### config.mk
export PLATFORM = ihp-sg13g2
export DESIGN_NAME = prm_edge_mask_engine
export DESIGN_NICKNAME = d
export VERILOG_FILES = /design/src/rtl/prm_edge_mask_engine.sv
export SDC_FILE = /design/constraint.sdc
export NUM_CORES = 1
export LEC_CHECK = 0
export ABC_AREA = 1
export BUFFER_PORTS_ARGS = -buffer_cell sg13g2_buf_2
export CORE_ASPECT_RATIO = 1.75
export CORE_MARGIN = 30
export CORE_UTILIZATION = 55
export DETAILED_ROUTE_END_ITERATION = 10
export GPL_TIMING_DRIVEN = 0
export PLACE_DENSITY_LB_ADDON = 0.1
export SLEW_MARGIN = 20
export SYNTH_ARGS = -nofsm -noshare
export SYNTH_HDL_FRONTEND = slang
export SYNTH_SLANG_ARGS = --single-unit
### constraint.sdc
create_clock -name clk -period 1.8 [get_ports clk]
set_input_delay 0.27 -clock clk [delete_from_list [all_inputs] [get_ports clk]]
set_output_delay 0.27 -clock clk [all_outputs]
set_load 0.05 [all_outputs]
### src/rtl/prm_edge_mask_engine.sv
// Sum-of-products obstacle matcher: ORs per-channel term hits across the beats of an edge set into one edge mask.
// Optional per-channel hit counters are built when PRM_HIT_CNT_EN is defined.
module prm_edge_mask_engine #(
    parameter int IN_W  = 15,
    parameter int TERMS = 16,
    parameter int CH    = 4,
    localparam int IDX_W = (TERMS > 1) ? $clog2(TERMS) : 1
) (
    input  logic                 clk,
    input  logic                 rst_n,
    input  logic                 cfg_we,
    input  logic [IDX_W-1:0]     cfg_idx,
    input  logic [IN_W-1:0]      cfg_care,
    input  logic [IN_W-1:0]      cfg_val,
    input  logic                 cfg_en,
    output logic                 cfg_err,
    input  logic                 in_valid,
    output logic                 in_ready,
    input  logic [CH*IN_W-1:0]   in_word,
    input  logic                 in_last,
    output logic                 out_valid,
    input  logic                 out_ready,
    output logic [CH-1:0]        out_mask
`ifdef PRM_HIT_CNT_EN
    ,
    output logic [CH*8-1:0]      hit_cnt
`endif
);

    typedef enum logic [1:0] {
        IDLE  = 2'd0,
        ACCUM = 2'd1,
        HOLD  = 2'd2
    } state_t;

    localparam logic [IDX_W:0] TERMS_L = TERMS[IDX_W:0];

    state_t            state;
    logic [CH-1:0]     acc;
    logic [CH-1:0]     hit;
    logic [CH-1:0]     acc_nxt;
    logic              cfg_ok;
    logic              accept;

    logic [TERMS-1:0]  term_en;
    logic [IN_W-1:0]   term_care [TERMS];
    logic [IN_W-1:0]   term_val  [TERMS];

    // The table may only change while no beat can be in flight, so a set never sees a mixed table.
    assign cfg_ok   = cfg_we && (state == IDLE) && !in_valid && ({1'b0, cfg_idx} < TERMS_L);
    assign in_ready = (state != HOLD);
    assign accept   = in_valid && in_ready;
    assign acc_nxt  = ((state == ACCUM) ? acc : '0) | hit;

    always_comb begin
        hit = '0;
        for (int c = 0; c < CH; c++) begin
            for (int t = 0; t < TERMS; t++) begin
                if (term_en[t] &&
                    (((in_word[c*IN_W +: IN_W] ^ term_val[t]) & term_care[t]) == '0)) begin
                    hit[c] = 1'b1;
                end
            end
        end
    end

    always_ff @(posedge clk) begin
        if (!rst_n) begin
            term_en <= '0;
        end else if (cfg_ok) begin
            term_en[cfg_idx] <= cfg_en;
        end
    end

    // Literal storage is qualified by term_en, so it needs no reset.
    always_ff @(posedge clk) begin
        if (cfg_ok) begin
            term_care[cfg_idx] <= cfg_care;
            term_val[cfg_idx]  <= cfg_val;
        end
    end

    always_ff @(posedge clk) begin
        if (!rst_n) begin
            state     <= IDLE;
            acc       <= '0;
            out_mask  <= '0;
            out_valid <= 1'b0;
            cfg_err   <= 1'b0;
        end else begin
            cfg_err <= cfg_we && !cfg_ok;
            case (state)
                IDLE, ACCUM: begin
                    if (in_valid) begin
                        if (in_last) begin
                            out_mask  <= acc_nxt;
                            out_valid <= 1'b1;
                            acc       <= '0;
                            state     <= HOLD;
                        end else begin
                            acc   <= acc_nxt;
                            state <= ACCUM;
                        end
                    end
                end
                HOLD: begin
                    if (out_ready) begin
                        out_valid <= 1'b0;
                        acc       <= '0;
                        state     <= IDLE;
                    end
                end
                default: begin
                    state <= IDLE;
                end
            endcase
        end
    end

`ifdef PRM_HIT_CNT_EN
    logic [7:0] cnt     [CH];
    logic [7:0] cnt_nxt [CH];

    // The first beat of a set starts from zero; later beats saturate at 255.
    always_comb begin
        for (int c = 0; c < CH; c++) begin
            cnt_nxt[c] = (state == ACCUM)
                       ? cnt[c] + {7'd0, (hit[c] && (cnt[c] != 8'hff))}
                       : {7'd0, hit[c]};
        end
    end

    always_ff @(posedge clk) begin
        if (!rst_n) begin
            hit_cnt <= '0;
            for (int c = 0; c < CH; c++) begin
                cnt[c] <= 8'd0;
            end
        end else if (accept) begin
            for (int c = 0; c < CH; c++) begin
                cnt[c] <= in_last ? 8'd0 : cnt_nxt[c];
                if (in_last) begin
                    hit_cnt[c*8 +: 8] <= cnt_nxt[c];
                end
            end
        end
    end
`endif

endmodule

# Word level (Yosys, flattened, before mapping)
# Memory sizes are Yosys's and may differ from the RTL's.
# Index checks and enable logic that the tools add are counted.
# W data, S select, Z words.
[op_classes] order_cmp=2 n_eq_ne=6 mux=82 bitwise_logic=129 reduce_logical=141
[op_table] cell="$and A15 B15 Y15" count=64
[op_table] cell="$logic_not A15 Y1" count=64
[op_table] cell="$xor A15 B15 Y15" count=64
[op_table] cell="$mux W1" count=70
[op_table] cell="$logic_and A1 B1 Y1" count=68
[op_table] cell="$bwmux W16" count=1
[op_table] cell="$mux W4" count=4
[op_table] cell="$ne A2 B2 Y1 const B" count=4
[op_table] cell="$pmux W4 S2" count=1
[op_table] cell="$mux W2" count=3
[op_table] cell="$reduce_and A3 Y1" count=2
[op_table] cell="$lt A4 B5 Y1 const B" count=1
[op_table] cell="$demux W1 S4" count=1
[op_table] cell="$ge A4 B1 Y1 const B" count=1
[op_table] cell="$or A4 B4 Y4" count=1
[op_table] cell="$pmux W2 S2" count=1
[op_table] cell="$reduce_and A4 Y1" count=1
[op_table] cell="$eq A2 B1 Y1 const B" count=1
[op_table] cell="$eq A2 B2 Y1 const B" count=1
[op_table] cell="$logic_not A1 Y1" count=2
[op_table] cell="$logic_not A2 Y1" count=1
[op_table] cell="$pmux W1 S2" count=1
[op_table] cell="$reduce_and A2 Y1" count=1
[op_table] cell="$reduce_bool A2 Y1" count=1
[op_table] cell="$reduce_or A2 Y1" count=1
[word_totals] regBits=28 ramBits=480 input_bits=101 mem_count=2
[memory_table] name="term_care" words=16 width=15 read_ports=16 rd_clocked_by_memory_dff=0 wr=1 line_no="46" rtl="logic [IN_W-1:0] term_care [TERMS];"
[memory_table] name="term_val" words=16 width=15 read_ports=16 rd_clocked_by_memory_dff=0 wr=1 line_no="47" rtl="logic [IN_W-1:0] term_val [TERMS];"

# Depth between registers and ports, before layout
# Gate-level depths: netlist (run 1).
[logic_depth] word_depth=24 ltp_mapped=16 depth_no_buf=14

# Least setup slack after synthesis (run 1)
# Ideal clock, no wire load.
[synth_path] path_kind="input port to flip-flop" start="input in_word[10]" end="register acc[0]" setup_ns=0.119 arrival_ns=1.063 slack_ns=0.619 path_stages=14 n_path_buf=2 cell_sequence="buf_8 > buf_16 > xnor2_1 > o21ai_1 > nor2_1 > nand2_1 > nor2_1 > nor2_1 > nand2_1 > nor2_1 > nor2b_2 > nor2b_1 > nor2b_2 > nor2b_2"
[synth_via] elab_chain_cells=24 word_cells_on_any_way=84
[synth_rtl] item="start, declared" line_no="19" rtl="input logic [CH*IN_W-1:0] in_word,"
[synth_rtl] item="$xor A15 B15 Y15" line_no="60" rtl="(((in_word[c*IN_W +: IN_W] ^ term_val[t]) & term_care[t]) == '0)) begin"
[synth_rtl] item="$and A15 B15 Y15" line_no="60"
[synth_rtl] item="$logic_not A15 Y1" line_no="60"
[synth_rtl] item="$logic_and A1 B1 Y1" line_no="59" rtl="if (term_en[t] &&"
[synth_rtl] item="$mux W1 (15 in series)" line_no="59"
[synth_rtl] item="$mux W1 (*)" line_no="59"
[synth_rtl] item="$or A4 B4 Y4 (*)" line_no="53" rtl="assign acc_nxt = ((state == ACCUM) ? acc : '0) | hit;"
[synth_rtl] item="$mux W4 (*)" line_no="95" rtl="if (in_last) begin"
[synth_rtl] item="$mux W4 (*)" line_no="94" rtl="if (in_valid) begin"
[synth_rtl] item="$pmux W4 S2 (*)" line_no="92" rtl="case (state)"
[synth_rtl] item="end signal, assigned" line_no="101" rtl="acc <= acc_nxt;"
[synth_rtl] item="end, declared" line_no="39" rtl="logic [CH-1:0] acc;"
# Mark *: on every way between the ends. The rest lies on a longest branch, timed or not. The select of a mux whose other input is x is not followed.
# A chain may end at the register's enable or synchronous reset.

# Worst setup path in the final report (run 1)
[layout_path] start="input in_word[42]" end="register acc[2]"
# The elaborated chain is that of the path after synthesis.

==> out/summary.md, run 1 <==
• **starting utilization of the core area** 55.3%
• **primary flip-flop cell chosen by synthesis mapping** sg13g2_dfrbpq_1
• **post-route cell area** 92400 um^2
• **final-report max-slew violation count** 0
• **number of clock sinks seen by CTS** 508
• **minimum setup slack in the final design** -0.300 ns
• **CTS Root Cell** sg13g2_buf_16
• **HPWL after detailed placement** 280000 um
• **clock period minus final worst setup slack** 2.10 ns
• **power density over cell area** 461 nW/um^2
• **post-route fraction of the period consumed by the critical path** 117%
• **number of unique standard cell types used by synthesis** 32
• **GRT Util Overall** 20.4%
• **cell area after synthesis** 81300 um^2
• **non-filler instance count after layout** 7276
• **result of the run** finished, violations left
• **RSZ-0062 raised after global routing** yes
• **average footprint of a synthesized cell** 12.9 um^2
• **first-pass iteration count of the detailed router** 5
• **Port-buffer cells** 45
• **vertical die dimension** 569 um
• **Fin. Hold Viols** 0
• **First DRT Iteration DRCs** 6622
• **clk_skew** 0.0749 ns
• **sequential share of the synthesized area** 30.6%
• **standard cell core area** 147000 um^2
• **cell internal pwr** 0.0295 W
• **violations in the final reports** max-fanout violations, negative setup slack
• **Metal4 demand-to-capacity share in global routing** 15.1%
• **dominant combinational cell family by area after synthesis** simple AND/OR/NAND/NOR gates
• **worst slew slack as a fraction of its limit** 75.6%
• **pins over their fanout limit** 1
• **number of buffers created by CTS** 81
• **dpl cells** 7166
• **detailed-route wire length** 319000 um
• **DRC violations left** 0
• **setup TNS after final layout** -1.09 ns
• **basic-gate share of the synthesized area counting and, or, nand and nor cells** 30.5%
• **worst-path fanout max** 8
• **Warnings, synthesis** 1
• **top achievable clock speed** 0.476 GHz
• **GR Overflow Total** 0
• **placed inst area** 87700 um^2
• **final-stage net count** 7378
• **average wire per cell in the routed design** 43.9 um
• **Core Rows** 134
• **top cells by area, synth** sg13g2_dfrbpq_1, sg13g2_nand2_1, sg13g2_o21ai_1, sg13g2_buf_16, sg13g2_buf_8
• **Metal2 global-route usage** 45.5%
• **cell type with the highest aggregate area in the netlist** sg13g2_dfrbpq_1
• **share of post-route cells with drive strength above 1** 16.6%
• **clock-pin slew on the worst setup and hold paths** 0.02 ns
• **largest voltage drop on the vdd net** 0.0250 V
• **data arrival time of the critical path** 2.32 ns
• **total via count in the routed design** 48500
• **required time worst endpoint** 2.02 ns
• **clock share of power** 24.4%
• **sequential cell fraction of total power** 44.2%
• **top-level I/O count** 108
• **XOR/XNOR share of the synthesized area** 2.16%
• **number of well taps** 0
• **Final ANT Viol Nets** 0
• **worst min-delay path class** in -> reg
• **utilization of the core after routing** 62.8%
• **synthesis-to-finish area growth** 13.5%
• **most utilized layer in the global route result** Metal2
• **TritonCTS clock tree** done
• **max capacitance violation total** 0
• **switching share of power** 30.7%
• **critical path launch point type** input pin
• **combinational group share of total power** 31.4%
• **number of H-tree branching levels** 4
• **critical path start-end classification** in -> reg
• **leakage power** 4020 nW
• **Vias/cell** 6.66
• **gpl congestion** 0.719
• **share of the synthesized area in the top cell type** 30.6%
• **GRT Metal3 Usage** 24.5%
• **compound-gate portion of the synthesized area** 14.5%
• **antenna cells** 0
• **initial antenna violation count** 0
• **total power of the final layout** 0.0426 W
• **clock latency on the worst-skew pair** 0.40 ns
• **number of synthesized register bits** 508
• **width of the chip** 351 um
• **area enclosed by the die boundary** 199000 um^2
• **total net switching power** 0.0131 W
• **largest net degree at the start of global routing** 17
• **vias in the first global route** 39900
• **gate count of the mapped netlist** 6299
• **kind of capture point of the worst setup path** flip-flop
• **measured slew at the worst slew-check pin** 0.611 ns
• **Bufs on Longest Clock Path** 3
• **number of endpoints failing setup at the final stage** 8
• **mux share of post-synthesis cell area** 0%
• **global-route wire length before repair** 407000 um
[cell type report]
cell class                 instances  area [um^2]
fill                            8178        54700
buffer                           679        14900
tie                              508         3690
clock buffer                      81         3670
multi-input combinational       4569        38700
clock inverter                     1         10.9
inverter                         539         3290
timing repair buffer             391         3250
sequential                       508        24900
[sequential cells by signal (all words and copies together), names as in the netlist]
signal     flops
out_valid      1
term_val     240
cfg_err        1
term_care    240
acc            4
term_en       16
out_mask       4
state          2
[cells in the mapped netlist (3+ instances only)]
cell type	n
sg13g2_a21oi_2	10
sg13g2_buf_16	130
sg13g2_dfrbpq_1	508
sg13g2_inv_1	447
sg13g2_xnor2_1	62
sg13g2_nor3_2	3
sg13g2_nor2b_1	134
sg13g2_inv_4	42
sg13g2_a22oi_1	4
sg13g2_nand2b_1	70
sg13g2_nand2_2	207
sg13g2_nor2_2	6
sg13g2_buf_1	97
sg13g2_nor3_1	127
sg13g2_o21ai_1	852
sg13g2_nand2_1	1801
sg13g2_nand3_1	219
sg13g2_inv_2	48
sg13g2_xor2_1	59
sg13g2_buf_4	139
sg13g2_buf_8	234
sg13g2_nor2b_2	5
sg13g2_a21oi_1	424
sg13g2_buf_2	82
sg13g2_nor2_1	581
[metrics by stage]
stage	setup WS, ns	hold WS [ns]
5_1_grt	-0.235	0.00657
3_5_place_dp	-0.911	0.282
3_3_place_gp	-0.619	0.278
4_1_cts	-0.230	0.0197
6_report	-0.300	0.172
2_1_floorplan	0.619	0.266
[per-layer routing]
layer,routed length (um),part of all wire (%)
Metal3,106000,33
Metal2,123000,38
Metal4,87900,28
Metal5,2890,0.90
[worst max-delay path, stage by stage]
cell and delay [ns]:
sg13g2_buf_16 0.05, sg13g2_buf_1 0.32, sg13g2_buf_8 0.18, sg13g2_buf_1 0.24
sg13g2_nor2_1 0.09, sg13g2_nor2_1 0.07, sg13g2_a21oi_1 0.06, sg13g2_nand2_1 0.06
sg13g2_nor2_1 0.08, sg13g2_nand2_1 0.06, sg13g2_nand3_1 0.28, sg13g2_nor3_2 0.25
sg13g2_nand2_2 0.10, sg13g2_buf_8 0.10, sg13g2_nand2_2 0.04, sg13g2_a21oi_2 0.05
[path summary, 6_finish.rpt]
check,startpoint,to,slack (ns),depth (start not counted)
setup / recovery,in_word[42],acc[2],-0.30,16
hold reg to reg,term_care[7][13],term_care[7][13],0.29,2
setup reg to reg,term_val[8][5],acc[2],-0.23,15
hold / removal,in_valid,state[0],0.17,4
[power by group through the flow]
stage / Clock (W) / Sequential [W] / Combinational (W)
6_report: 0.0104 / 0.0188 / 0.0134
5_1_grt: 0.0108 / 0.0189 / 0.0141
4_1_cts: 0.0103 / 0.0188 / 0.0126
3_5_place_dp: 0 / 0.0189 / 0.0125
3_3_place_gp: 0 / 0.0189 / 0.0119
2_1_floorplan: 0 / 0.0187 / 0.00844
[timing repair]
item                       CTS  global route
resized for setup           54           133
pin swaps                   18            43
setup endpoints to repair   62            75
hold buffers                 0             5
setup buffers                6            21
hold endpoints to repair     0             7
[logic make-up (layout without fill, tap and decap cells)]
| group | after synthesis | in the layout |
|---|---|---|
| xor gates and xnor gates | 121 | 121 |
| and+or+nand+nor | 3158 | 3158 |
| DFF | 508 | 508 |
| AOI/OAI and AO/OA | 1290 | 1290 |
| buffers and inverters | 1221 | 1691 |
| other | 1 | 508 |
[cells in the final DEF, fill, tap and decap left out, types with 3 or more instances in the layout]
cell type                n
sg13g2_nor3_1          108
sg13g2_o21ai_1         852
sg13g2_inv_2            48
sg13g2_nor3_2           22
sg13g2_a22oi_1           4
sg13g2_xnor2_1          62
sg13g2_buf_2           191
sg13g2_dfrbpq_2          4
sg13g2_inv_4            44
sg13g2_nand2b_1         70
sg13g2_tiehi           508
sg13g2_nand2_1        1775
sg13g2_buf_8           245
sg13g2_nor2_1          548
sg13g2_xor2_1           59
sg13g2_nor2b_1         122
sg13g2_buf_16          211
sg13g2_buf_1           362
sg13g2_nand3_1         219
sg13g2_nor2b_2          17
sg13g2_dlygate4sd3_1     5
sg13g2_dfrbpq_1        504
sg13g2_buf_4           137
sg13g2_nor2_2           39
sg13g2_a21oi_1         423
sg13g2_a21oi_2          11
sg13g2_nand2_2         233
sg13g2_inv_8             3
sg13g2_inv_1           445
No activity file was read; power rests on OpenSTA's default activity.
==> run 2, diff against run 1 <==
--- a/config.mk
+++ b/config.mk
@@ -6,12 +6,14 @@
 export NUM_CORES = 1
 export LEC_CHECK = 0
 export ABC_AREA = 1
+export ABC_CLOCK_PERIOD_IN_PS = 1800
 export BUFFER_PORTS_ARGS = -buffer_cell sg13g2_buf_2
 export CORE_ASPECT_RATIO = 1.75
 export CORE_MARGIN = 30
-export CORE_UTILIZATION = 55
+export CORE_UTILIZATION = 70
 export DETAILED_ROUTE_END_ITERATION = 10
 export GPL_TIMING_DRIVEN = 0
+export MAX_ROUTING_LAYER = Metal4
 export PLACE_DENSITY_LB_ADDON = 0.1
 export SLEW_MARGIN = 20
 export SYNTH_ARGS = -nofsm -noshare
==> run 2 against run 1 <==
Effect of this change:
- the run still ends with max-fanout violations, negative setup slack unresolved
- worst setup slack better by 0.071 ns
- first-iteration DRC count increased by 57%
- design area shrank 0.45%
- via count increased by 9.8%
- largest cell class unchanged
==> out/summary.md, run 2 (same netlist as run 1, synthesis figures left out) <==
• **HPWL after detailed placement** 278000 um, was 280000 um
• **critical path launch point type** input pin, unchanged
• **area enclosed by the die boundary** 162000 um^2, was 199000 um^2
• **Filler cells** 5130, was 8178
• **starting utilization of the core area** 70.3%, was 55.3%
• **worst min-delay path class** in -> reg, unchanged
• **Final ANT Viol Nets** 0, unchanged
• **clock period minus final worst setup slack** 2.03 ns, was 2.10 ns
• **flop2flop setup slack** -0.05 ns, was -0.23 ns
• **switching share of power** 30.7%, about the same
• **most used cells in the layout excluding fill and tap cells** sg13g2_nand2_1, sg13g2_o21ai_1, sg13g2_nor2_1, unchanged
• **share of post-route cells with drive strength above 1** 16.4%, was 16.6%
• **cell internal pwr** 0.0294 W, was 0.0295 W
• **number of buffers created by CTS** 81, unchanged
• **detailed-route wire length** 372000 um, was 319000 um
• **synthesis-to-finish area growth** 13.0%, was 13.5%
• **measured slew at the worst slew-check pin** 0.846 ns, was 0.611 ns
• **max capacitance violation total** 0, unchanged
• **Bufs on Longest Clock Path** 3, unchanged
• **combinational group share of total power** 31.2%, was 31.4%
• **Metal4 wire len** 99100 um, was 87900 um
• **final-stage net count** 7353, was 7378
• **final-report max-slew violation count** 0, unchanged
• **pins over their fanout limit** 2, was 1
• **total power of the final layout** 0.0425 W, was 0.0426 W
• **number of H-tree branching levels** 4, unchanged
• **clock-pin slew on the worst setup and hold paths** 0.03 ns, was 0.02 ns
• **largest voltage drop on the vdd net** 0.0211 V, was 0.0250 V
• **worst-path fanout max** 8, unchanged
• **critical path start-end classification** in -> reg, unchanged
• **standard cell core area** 116000 um^2, was 147000 um^2
• **Buf+Inv Stages, Crit Path** 3, was 5
• **width of the chip** 318 um, was 351 um
• **required time worst endpoint** 2.02 ns, about the same
• **number of well taps** 0, unchanged
• **RSZ-0062 raised after global routing** yes, unchanged
• **Top Family by Delay on Critical Path** simple AND/OR/NAND/NOR gates, unchanged
• **GR Overflow Total** 0, unchanged
• **sequential cell area** 24900 um^2, about the same
• **clock share of power** 24.4%, about the same
• **utilization of the core after routing** 79.4%, was 62.8%
• **vertical die dimension** 511 um, was 569 um
• **DRC violations left** 0, unchanged
• **Worst path depth** 15, was 16
• **cell with the largest stage delay on the worst path** sg13g2_buf_1, unchanged
• **depth of the worst register-to-register path** 13, was 15
• **Metal2 Routed Length** 120000 um, was 123000 um
• **crit-path cells** buf_8 -> buf_8 -> buf_1 -> nand2_1 -> nand3_1 -> nand2_1 -> nor3_1 -> nand2_1 -> nor2_1 -> nor2_1 -> nand2_1 -> nor2_1 -> nand2_2 -> nor2_1 -> nor2_1, was buf_16 -> buf_1 -> buf_8 -> buf_1 -> nor2_1 -> nor2_1 -> a21oi_1 -> nand2_1 -> nor2_1 -> nand2_1 -> nand3_1 -> nor3_2 -> nand2_2 -> buf_8 -> nand2_2 -> a21oi_2
• **kind of capture point of the worst setup path** flip-flop, unchanged
• **post-route cell area** 91900 um^2, was 92400 um^2
• **commonest non-fill, non-tap cell in the layout** sg13g2_nand2_1, unchanged
• **CTS Root Cell** sg13g2_buf_16, unchanged
• **number of endpoints failing setup at the final stage** 20, was 8
• **Vias/cell** 7.34, was 6.66
• **terminus of the critical flop-to-flop path** out_mask[3], was acc[2]
• **power density over cell area** 462 nW/um^2, was 461 nW/um^2
• **final worst hold slack** 0.133 ns, was 0.172 ns
• **Port-buffer cells** 45, unchanged
• **first-pass iteration count of the detailed router** 11, was 5
• **average wire per cell in the routed design** 51.3 um, was 43.9 um
• **worst slew slack as a fraction of its limit** 66.2%, was 75.6%
• **Core Rows** 119, was 134
• **minimum setup slack in the final design** -0.229 ns, was -0.300 ns
• **Fin. Hold Viols** 0, unchanged
• **Top cell by count, worst path** sg13g2_nor2_1, unchanged
• **number of clock sinks seen by CTS** 508, unchanged
• **total via count in the routed design** 53300, was 48500
• **Regs by FF count** term_care: 240 flops, term_val: 240 flops, term_en: 16 flops, unchanged
• **end point of the critical path** out_mask[3], was acc[2]
• **GRT Util Overall** 40.2%, was 20.4%
• **Critical Path Source** in_word[45], was in_word[42]
• **setup TNS after final layout** -1.74 ns, was -1.09 ns
• **total net switching power** 0.0131 W, about the same
• **Post-CTS Hold Buffers** 0, unchanged
• **gpl congestion** 0.908, was 0.719
• **area used by multi-input combinational logic** 38400 um^2, was 38700 um^2
• **longest individual stage delay on the worst path** 0.43 ns, was 0.32 ns
• **global-route wire length before repair** 476000 um, was 407000 um
• **clock latency on the worst-skew pair** 0.35 ns, was 0.40 ns
• **largest net degree at the start of global routing** 17, unchanged
• **sequential cell fraction of total power** 44.4%, was 44.2%
• **First DRT Iteration DRCs** 10400, was 6622
• **TritonCTS clock tree** done, unchanged
• **clk_skew** 0.0133 ns, was 0.0749 ns
• **vias in the first global route** 42700, was 39900
• **beginning of the worst register-to-register path** term_val[2][3], was term_val[8][5]
• **post-route fraction of the period consumed by the critical path** 113%, was 117%
• **amount of wire on Metal3 after detailed routing** 152000 um, was 106000 um
• **top achievable clock speed** 0.493 GHz, was 0.476 GHz
• **placed inst area** 87700 um^2, unchanged
• **leakage power** 2210 nW, was 4020 nW
• **initial antenna violation count** 2, was 0
• **result of the run** finished, violations left, unchanged
• **top-level I/O count** 108, unchanged
• **violations in the final reports** max-fanout violations, negative setup slack, unchanged
• **data arrival time of the critical path** 2.25 ns, was 2.32 ns
-- run 2: cell count changes in the layout (fill, tap and decap cells not counted), sizes merged --
cell | before | now
dlygate4sd3 | 5 | 0
buf | 1146 | 1126
antennanp | 0 | 3
-- run 2: repair_timing --
action / CTS / global route
setup endpoints to repair: 422 / 77
pin swaps: 1 / 7
cloned: 0 / 0
setup buffers: 1 / 2
resized for setup: 44 / 128
-- run 2: worst min-delay path by stage --
stage / start / to / slack (ns) / cells after the start
2_1_floorplan: term_care[0][3] / term_care[0][3] / 0.27 / 2
3_3_place_gp: term_care[5][9] / term_care[5][9] / 0.28 / 2
3_5_place_dp: term_care[4][9] / term_care[4][9] / 0.28 / 2
4_1_cts: cfg_we / cfg_err / 0.05 / 3
5_1_grt: cfg_we / cfg_err / 0.06 / 3
6_report: cfg_we / cfg_err / 0.13 / 3
-- run 2: power groups by stage --
| stage | sequential [W] | clock [W] | combinational [W] |
|---|---|---|---|
| finish | 0.0189 | 0.0104 | 0.0132 |
| global route | 0.0189 | 0.0105 | 0.0136 |
| CTS | 0.0188 | 0.0101 | 0.0121 |
| detailed placement | 0.0189 | 0 | 0.0120 |
| global placement | 0.0188 | 0 | 0.0113 |
| floorplan | 0.0187 | 0 | 0.00844 |
-- run 2: per-layer routing --
layer | GRT usage, % | up-vias | share of wire (%)
Metal1 | - | 21400 | -
Metal2 | 60.6 | 23800 | 32
Metal3 | 42.9 | 8068 | 41
Metal4 | 16.5 | 0 | 27
Metal5 | - | - | 0
-- run 2: stage by stage --
step / setup slack, ns / instances
CTS: -0.00673 / 7249
finish: -0.229 / 7254
floorplan: 0.619 / 6806
global placement: -0.303 / 6851
global route: -0.0118 / 7253
detailed placement: -1.16 / 7166
-- run 2: layout make-up --
class                      count  area share, %
antenna                        3         0.0178
buffer                       682           16.2
clock buffer                  81           4.00
clock inverter                 1         0.0118
inverter                     539           3.56
multi-input combinational   4569           41.7
sequential                   508           27.1
tie                          508           4.01
timing repair buffer         363           3.35
-- run 2: worst register-to-register path: cells and delay by family, from the launching register on --
family,cells,stage delay [ns]
AND/OR/NAND/NOR,11,1.31
buffers and inverters,2,0.24
flip-flops,1,0.18
